**src/rtl/signal_formatter_pkg.sv**
```systemverilog
// Shared constants for the signal formatter: edge-select encodings and default sizing.
package signal_formatter_pkg;

  localparam int EDGE_RISE = 0;
  localparam int EDGE_FALL = 1;
  localparam int EDGE_BOTH = 2;

  localparam int SYNC_STAGES_DEFAULT = 2;
  localparam int FILTER_LEN_DEFAULT  = 8;

  // True when a transition to new_level should fire a pulse under the given edge mode.
  function automatic logic edge_selected(input int pulse_edge, input logic new_level);
    case (pulse_edge)
      EDGE_RISE: return new_level;
      EDGE_FALL: return !new_level;
      default:   return 1'b1;
    endcase
  endfunction

endpackage

```
**src/rtl/signal_formatter_sync_ff.sv**
```systemverilog
// N-stage synchroniser for one asynchronous bit, cleared by the active-low async reset.
module signal_formatter_sync_ff #(
  parameter int N = 2
) (
  input  logic clk,
  input  logic rst,
  input  logic d_i,
  output logic q_o
);

  logic [N-1:0] chain_q;

  generate
    if (N == 1) begin : g_single
      always_ff @(posedge clk or negedge rst) begin
        if (!rst) chain_q <= '0;
        else      chain_q <= d_i;
      end
    end else begin : g_chain
      always_ff @(posedge clk or negedge rst) begin
        if (!rst) chain_q <= '0;
        else      chain_q <= {chain_q[N-2:0], d_i};
      end
    end
  endgenerate

  assign q_o = chain_q[N-1];

endmodule

```
**src/rtl/signal_formatter.sv**
```systemverilog
// Resynchronises and deglitches an external timing signal; emits a clean level and
// a one-clock pulse on the selected edge(s) of that level.
module signal_formatter
  import signal_formatter_pkg::*;
#(
  parameter int SYNC_STAGES = SYNC_STAGES_DEFAULT,
  parameter int FILTER_LEN  = FILTER_LEN_DEFAULT,
  parameter int PULSE_EDGE  = EDGE_RISE
) (
  input  logic clk,
  input  logic rst,
  input  logic sig_in,
  output logic sync_pulse,
  output logic sig_out
);

  localparam logic [7:0] CNT_LAST = 8'(FILTER_LEN - 1);

  logic       s_q;
  logic [7:0] cnt_q, cnt_d;
  logic       sig_out_q, sig_out_d;
  logic       pulse_q, pulse_d;

  signal_formatter_sync_ff #(.N(SYNC_STAGES)) u_sync (
    .clk (clk),
    .rst (rst),
    .d_i (sig_in),
    .q_o (s_q)
  );

  // Pulse is computed alongside the level update so both register on the same edge.
  always_comb begin
    cnt_d     = cnt_q;
    sig_out_d = sig_out_q;
    pulse_d   = 1'b0;
    if (s_q == sig_out_q) begin
      cnt_d = '0;
    end else if (cnt_q == CNT_LAST) begin
      sig_out_d = s_q;
      cnt_d     = '0;
      pulse_d   = edge_selected(PULSE_EDGE, s_q);
    end else begin
      cnt_d = cnt_q + 8'd1;
    end
  end

  always_ff @(posedge clk or negedge rst) begin
    if (!rst) begin
      cnt_q     <= '0;
      sig_out_q <= 1'b0;
      pulse_q   <= 1'b0;
    end else begin
      cnt_q     <= cnt_d;
      sig_out_q <= sig_out_d;
      pulse_q   <= pulse_d;
    end
  end

  assign sig_out    = sig_out_q;
  assign sync_pulse = pulse_q;

endmodule

```
**config.mk**
```make
export PLATFORM = ihp-sg13g2
export DESIGN_NAME = signal_formatter
export DESIGN_NICKNAME = d
export VERILOG_FILES = /design/src/rtl/signal_formatter_pkg.sv /design/src/rtl/signal_formatter_sync_ff.sv /design/src/rtl/signal_formatter.sv
export SDC_FILE = /design/constraint.sdc
export NUM_CORES = 1
export LEC_CHECK = 0
export ABC_CLOCK_PERIOD_IN_PS = 800
export BUFFER_PORTS_ARGS = -buffer_cell sg13g2_buf_2
export CORE_AREA = 18 18 81 84
export DETAILED_ROUTE_END_ITERATION = 8
export DIE_AREA = 0 0 99 102
export RECOVER_POWER = 100
export SETUP_SLACK_MARGIN = 0.05
export SYNTH_ARGS = -nofsm -noshare
export SYNTH_HDL_FRONTEND = slang
export SYNTH_SLANG_ARGS = --single-unit
export TNS_END_PERCENT = 100
```
**constraint.sdc**
```tcl
create_clock -name clk -period 0.8 [get_ports clk]
set_input_delay 0.08 -clock clk [delete_from_list [all_inputs] [get_ports clk]]
set_output_delay 0.08 -clock clk [all_outputs]
set_load 0.1 [all_outputs]
```
### Word level (Yosys, flattened, before mapping)

Index checks and enable logic that the tools add are counted.
W data, S select, Z words.

* register bits after elaboration: 12

* $add $sub $neg: 1
* equality and inequality tests: 2
* multiplexer cells: 4
* bitwise operators: 1
* reductions and logical operators: 1

Operator list (number)
* $mux W8: 2
* $add A8 B1 Y8 const B: 1
* $eq A8 B3 Y1 const B: 1
* $mux W1: 2
* $reduce_and A2 Y1: 1
* $eq A1 B1 Y1: 1
* $not A1 Y1: 1

### Depth between registers and ports, before layout

Gate-level depths: netlist of run 1.

* depth in word-level cells: 3
* depth in mapped cells: 3
* depth with buffers taken out: 3

### Hierarchy

Synthesis of run 1 repeated with hierarchy kept, for this count alone.

* cell total of the unflattened synthesis: 46
* area total of the unflattened synthesis: 952.6 µm²

By module, submodules not included
* signal_formatter: times used 1, cells an instance 44, area an instance 854.6 µm²
* signal_formatter_sync_ff: times used 1, cells an instance 2, area an instance 98.0 µm²

### Least setup slack after synthesis of run 1

No wires, ideal clock.

* path kind: register to register
* from: register sig_out_q (netlist: sig_out)
* to: register cnt_q[5]
* library setup time: 0.122 ns
* data arrival time: 1.016 ns
* required time: 0.678 ns
* slack: -0.338 ns
* cell stages (with the launch flop): 4
* path buffers: 0
* path through: dfrbpq_1 -> xnor2_1 -> nor2_1 -> mux2_1

* word-level cells in the longest chain between the ends: 2

Ends and longest elaborated chain
* from (decl): line signal_formatter.sv:21 `logic sig_out_q, sig_out_d;`
* from (signal assigned): line signal_formatter.sv:54 `sig_out_q <= sig_out_d;`
* $eq A1 B1 Y1: line signal_formatter.sv:36 `if (s_q == sig_out_q) begin`
* $mux W8: line signal_formatter.sv:36
* named net cnt_d[5]: line signal_formatter.sv:20 `logic [7:0] cnt_q, cnt_d;`
* to (signal assigned): line signal_formatter.sv:53 `cnt_q <= cnt_d;`
* to (decl): line signal_formatter.sv:20

The timed path passes the listed nets, and every way through them passes these cells.
A chain may end at the register's enable or synchronous reset.

### Final worst setup path of run 1

* from: register cnt_q[6]
* to: register sig_out_q (netlist: sig_out)

* word-level cells in the longest chain between the ends: 2

Ends and longest elaborated chain
* $eq A8 B3 Y1: line signal_formatter.sv:38 `end else if (cnt_q == CNT_LAST) begin`
* $reduce_and A2 Y1 (no source line)

No other way between the ends.

==> results.cfg, run 1 <==
[global_route]
grt_pass1_wl_um = 2290
grt_pass1_vias = 390
grt_use_total_pct = 2.10
grt_overflow_total = 0
grt_max_degree = 9
antenna_found_initial = 0

[synthesis]
syn-num-nets = 49
syn_inst = 46
synth_area_um2 = 963
yosys_warnings = 1
syn_avg_cell_area_um2 = 20.9
yosysSeqAreaShare_pct = 61.0
yosysUniqueCellTypes = 15
ys_ff_latch = 12

[routing]
drt_wl_total_um = 1350
wl_per_cell_um = 18.8
dr.pass1.iters = 4
vias_per_cell = 5.33
vias = 384
ant_nets = 0
drt-initial-drc-count = 26
drc = 0

[critical_path]
cp-start-kind = register
crit_path_max_fanout = 2
critPathKind = reg -> reg
reg2reg_to = sig_out
arrival_ns = 0.85
r2r_start = cnt_q[6]
required_ns = 0.86
reg2regPathDepth = 3
r2r_slack_ns = 0.01
end_kind = register

[floorplanning]
ios = 5
start_util_pct = 24.0
die_w_um = 99
die-height_um = 102
design.core.area_mm2 = 0.00401
row_count = 17
nWellTaps = 0
dieArea_mm2 = 0.0101

[placed_design]
hpwl_um = 922
post-place-ws_ns = 0.0236
gp_congestion = 0.454
portBuffers = 4
dp_cells = 57

[outcome]
status = complete, no violations

[flow_run]
drv_cap = 0

[timing]
final_max_slew_viol_count = 0
fin_crit_sh_pct = 98.7
fmax_ghz = 1.27
fin_crit_ns = 0.789
setup_ws_ns = 0.0105
maxSlewHeadroom_pct = 90.2
max_slew.worst_pin.slew_ns = 0.245
setup_violations = 0
worst_clock_skew_ns = 0.000397
rsz0062_at_grt = yes
setup_tns_ns = 0
fanout_violations = 0
hold_viol_final = 0

[final_layout]
area_growth_pct = 27.1
fin_cells = 72
final_common_cell = buf_1
drive_gt1_share_pct = 29.2
layout_common_cells = 17 x buf_1, 7 x buf_2, 7 x dfrbpq_2
n_antenna_cell = 0
nNetsFinal = 76

[clock_tree]
cts-root-buf = buf_2
clk_latency_ns = 0.16
clock-sinks = 12
numCtsBuffers = 3
htreeDepth = 1
cts_tree = done
cts.path.max_buffers = 2
clk_pin_slew_ns = 0.07

[power_and_ir_drop]
leakagePower_nw = 179
ir_drop_mv = 7.58
powerDensity_mw_per_mm2 = 1290

[min_path]
hold_class = in -> async
## repair_timing
item / in CTS / in global routing
endpoints found under the setup margin: 7 / 10
endpoints found under the hold margin: 1 / 0
hold buffers: 1 / 0
pin swaps: 3 / 3
setup buffers: 5 / 5
resized for setup: 3 / 11
## flip-flops by register name, summed over array words and instances (netlist names)
register	flops
cnt_q	8
sync_pulse	1
u_sync.chain_q	2
sig_out	1
## critical path, cell delays in order (launching register included)
cell      delay [ns]
dfrbpq_2        0.20
or2_1           0.13
nor4_2          0.17
mux2_1          0.19
## kinds of logic after synthesis
kind of cell	after synthesis	share of synthesized area, %
mux	4	7.53
simple gates	25	23.9
xor+xnor	5	7.53
flops	12	61.0
## final cells by class
type                       count  area, um2
fill                         272       2790
multi-input combinational     34        397
sequential                    12        601
clock buffer                   4       34.5
timing repair buffer          22        192
## per-layer routing
metal,wire [um],track usage (%),vias to the layer above
Metal1,-,-,215
Metal5,0,0,-
Metal3,633,3.79,2
Metal2,713,4.65,167
Metal4,6,0,0
## worst max-delay path by stage
stage / to / depth (start not counted) / slack, ns / start
final: sig_out / 3 / 0.01 / cnt_q[6]
after global routing: cnt_q[5] / 3 / -0.03 / sig_out
after CTS: sig_out / 3 / 0.01 / cnt_q[6]
after detailed placement: sig_out / 3 / 0.02 / cnt_q[3]
after global placement: cnt_q[5] / 3 / 0.02 / u_sync.chain_q[1]
after floorplan: cnt_q[5] / 3 / -0.10 / sig_out
## synth_stat cells (all sizes together)
master,number,area [um2]
and2,4,36.3
and4,1,16.3
dfrbpq,12,588
mux2,4,72.6
nand2,3,21.8
nand2b,1,9.07
nand3,2,18.1
nor2,7,50.8
nor2b,2,18.1
nor3,1,9.07
nor4,2,32.7
or2,2,18.1
xnor2,3,43.5
xor2,2,29.0
## where the power goes
part | total (mW) | switching, mW | internal (mW)
sequential | 0.966 | 0.0396 | 0.927
combinational | 0.405 | 0.223 | 0.182
clock | 0.207 | 0.118 | 0.0889
total | 1.58 | 0.381 | 1.20
## metrics by stage
| step | cell area [um2] | util (%) | hold WS [ns] | total power, mW |
|---|---|---|---|---|
| finish | 1220 | 30.5 | 0.156 | 1.58 |
| global route | 1220 | 30.5 | 0.157 | 1.65 |
| CTS | 1150 | 28.6 | 0.111 | 1.48 |
| detailed placement | 1050 | 26.3 | 0.173 | 1.26 |
| global placement | 1050 | 26.3 | 0.172 | 1.26 |
| floorplan | 965 | - | 0.112 | 1.17 |
Power figures use the tool's default switching activity.
==> inputs of run 2 (changes only) <==
--- a/config.mk
+++ b/config.mk
@@ -7,9 +7,13 @@
 export LEC_CHECK = 0
 export ABC_CLOCK_PERIOD_IN_PS = 800
 export BUFFER_PORTS_ARGS = -buffer_cell sg13g2_buf_2
+export CELL_PAD_IN_SITES_DETAIL_PLACEMENT = 1
+export CELL_PAD_IN_SITES_GLOBAL_PLACEMENT = 1
 export CORE_AREA = 18 18 81 84
+export CTS_CLUSTER_DIAMETER = 60
 export DETAILED_ROUTE_END_ITERATION = 8
 export DIE_AREA = 0 0 99 102
+export PLACE_DENSITY_LB_ADDON = 0.1
 export RECOVER_POWER = 100
 export SETUP_SLACK_MARGIN = 0.05
 export SYNTH_ARGS = -nofsm -noshare
==> results.cfg, run 2 (synthesis gave the netlist of run 1 again) <==
[critical_path]
cp-start-kind = register
required_ns = 0.86
reg2reg_to = cnt_q[7]
r2r_slack_ns = 0.006
cp-endpoint = cnt_q[7]
crit_start = cnt_q[3]
reg2regPathDepth = 3
r2r_start = cnt_q[3]
critPathKind = reg -> reg
end_kind = register
arrival_ns = 0.85
crit_path_max_fanout = 4

[global_route]
grt_overflow_total = 0
grt_max_degree = 9
antenna_found_initial = 0
grt_pass1_vias = 406
grt_use_total_pct = 2.52
grt_pass1_wl_um = 2670

[routing]
drc = 0
wl_per_cell_um = 24.3
drt_wl_total_um = 1720
vias_per_cell = 5.31
vias = 377
dr.pass1.iters = 4
ant_nets = 0
drt-initial-drc-count = 23

[clock_tree]
cts.path.max_buffers = 2
numCtsBuffers = 3
clock-sinks = 12
cts-root-buf = buf_2
cts_tree = done
clk_latency_ns = 0.17
htreeDepth = 1
clk_pin_slew_ns = 0.07

[outcome]
status = complete, no violations

[final_layout]
regMostFlops = cnt_q
layout_common_cells = 13 x buf_1, 9 x buf_2, 7 x dfrbpq_1
reg_top3 = cnt_q: 8 flops, u_sync.chain_q: 2 flops
largest_reg_flops = 8
area_growth_pct = 28.1
nNetsFinal = 75
drive_gt1_share_pct = 31.0
n_antenna_cell = 0
filler_cell_count = 292
final_common_cell = buf_1

[timing]
rsz0062_at_grt = yes
max_slew.worst_pin.slew_ns = 0.227
fin_crit_ns = 0.794
final_max_slew_viol_count = 0
worst_clock_skew_ns = 0.000435
fmax_ghz = 1.26
setup_violations = 0
hold_viol_final = 0
setup_tns_ns = 0
fin_crit_sh_pct = 99.3
maxSlewHeadroom_pct = 91.0
fanout_violations = 0

[placed_design]
hpwl_um = 1230
portBuffers = 4
gp_congestion = 0.451

[floorplanning]
die_w_um = 99
design.core.area_mm2 = 0.00401
die-height_um = 102
row_count = 17
ios = 5
dieArea_mm2 = 0.0101
start_util_pct = 24.0
nWellTaps = 0

[min_path]
hold_class = in -> async

[power_and_ir_drop]
powerDensity_mw_per_mm2 = 1300
ir_drop_mv = 5.37
total_power_mw = 1.61
leakagePower_nw = 173

[flow_run]
drv_cap = 0
==> run 2: layout make-up <==
| type | count | area (um2) | area share, % |
|---|---|---|---|
| Clock buffer | 4 | 34.5 | 2.79 |
| Sequential cell | 12 | 597 | 48.4 |
| Timing Repair Buffer | 21 | 205 | 16.6 |
| Multi-Input combinational cell | 34 | 397 | 32.2 |
==> run 2: how the worst min path moves through the flow <==
stage                       from           endpoint  slack, ns  depth (start not counted)
after detailed placement  sig_in  u_sync.chain_q[0]       0.18                          1
after CTS                    rst            sig_out       0.13                          1
after global placement    sig_in  u_sync.chain_q[0]       0.17                          1
final                        rst            sig_out       0.19                          1
after floorplan           sig_in  u_sync.chain_q[0]       0.11                          0
after global routing         rst            sig_out       0.19                          1
==> run 2: through the flow <==
step	instance area, um2	util, %	setup WS [ns]	cells	hold slack (ns)
after global routing	1230	30.8	-0.0602	71	0.189
after global placement	1060	26.5	0.0152	58	0.171
after detailed placement	1060	26.5	-0.0286	58	0.175
final	1230	30.8	0.00554	71	0.189
after CTS	1150	28.7	0.00613	66	0.128
after floorplan	965	-	-0.101	46	0.112
==> run 2: routing by layer <==
metal,wire (um),share of wire (%),global-route usage [%],up-vias
Metal5,0,0,0,-
Metal2,1020,59,6.63,161
Metal3,682,40,3.75,2
Metal4,23,1.3,0,0
Metal1,-,-,-,214
==> run 2: critical path, cell delays in order, from the launching register on <==
cell      delay, ns
dfrbpq_2       0.21
and4_2         0.23
nand3_1        0.10
mux2_1         0.15
==> run 2: repair_timing <==
action | CTS | global route
hold endpoints to repair | 1 | 0
setup buffers | 3 | 5
pin swaps | 3 | 4
endpoints found under the setup margin | 8 | 10
hold buffers | 1 | 0
gates resized for setup | 5 | 7
==> run 2: power by group <==
group	internal (mW)	total (mW)	switching, mW
registers	0.924	0.964	0.0400
clock network	0.0889	0.208	0.119
logic	0.199	0.438	0.240
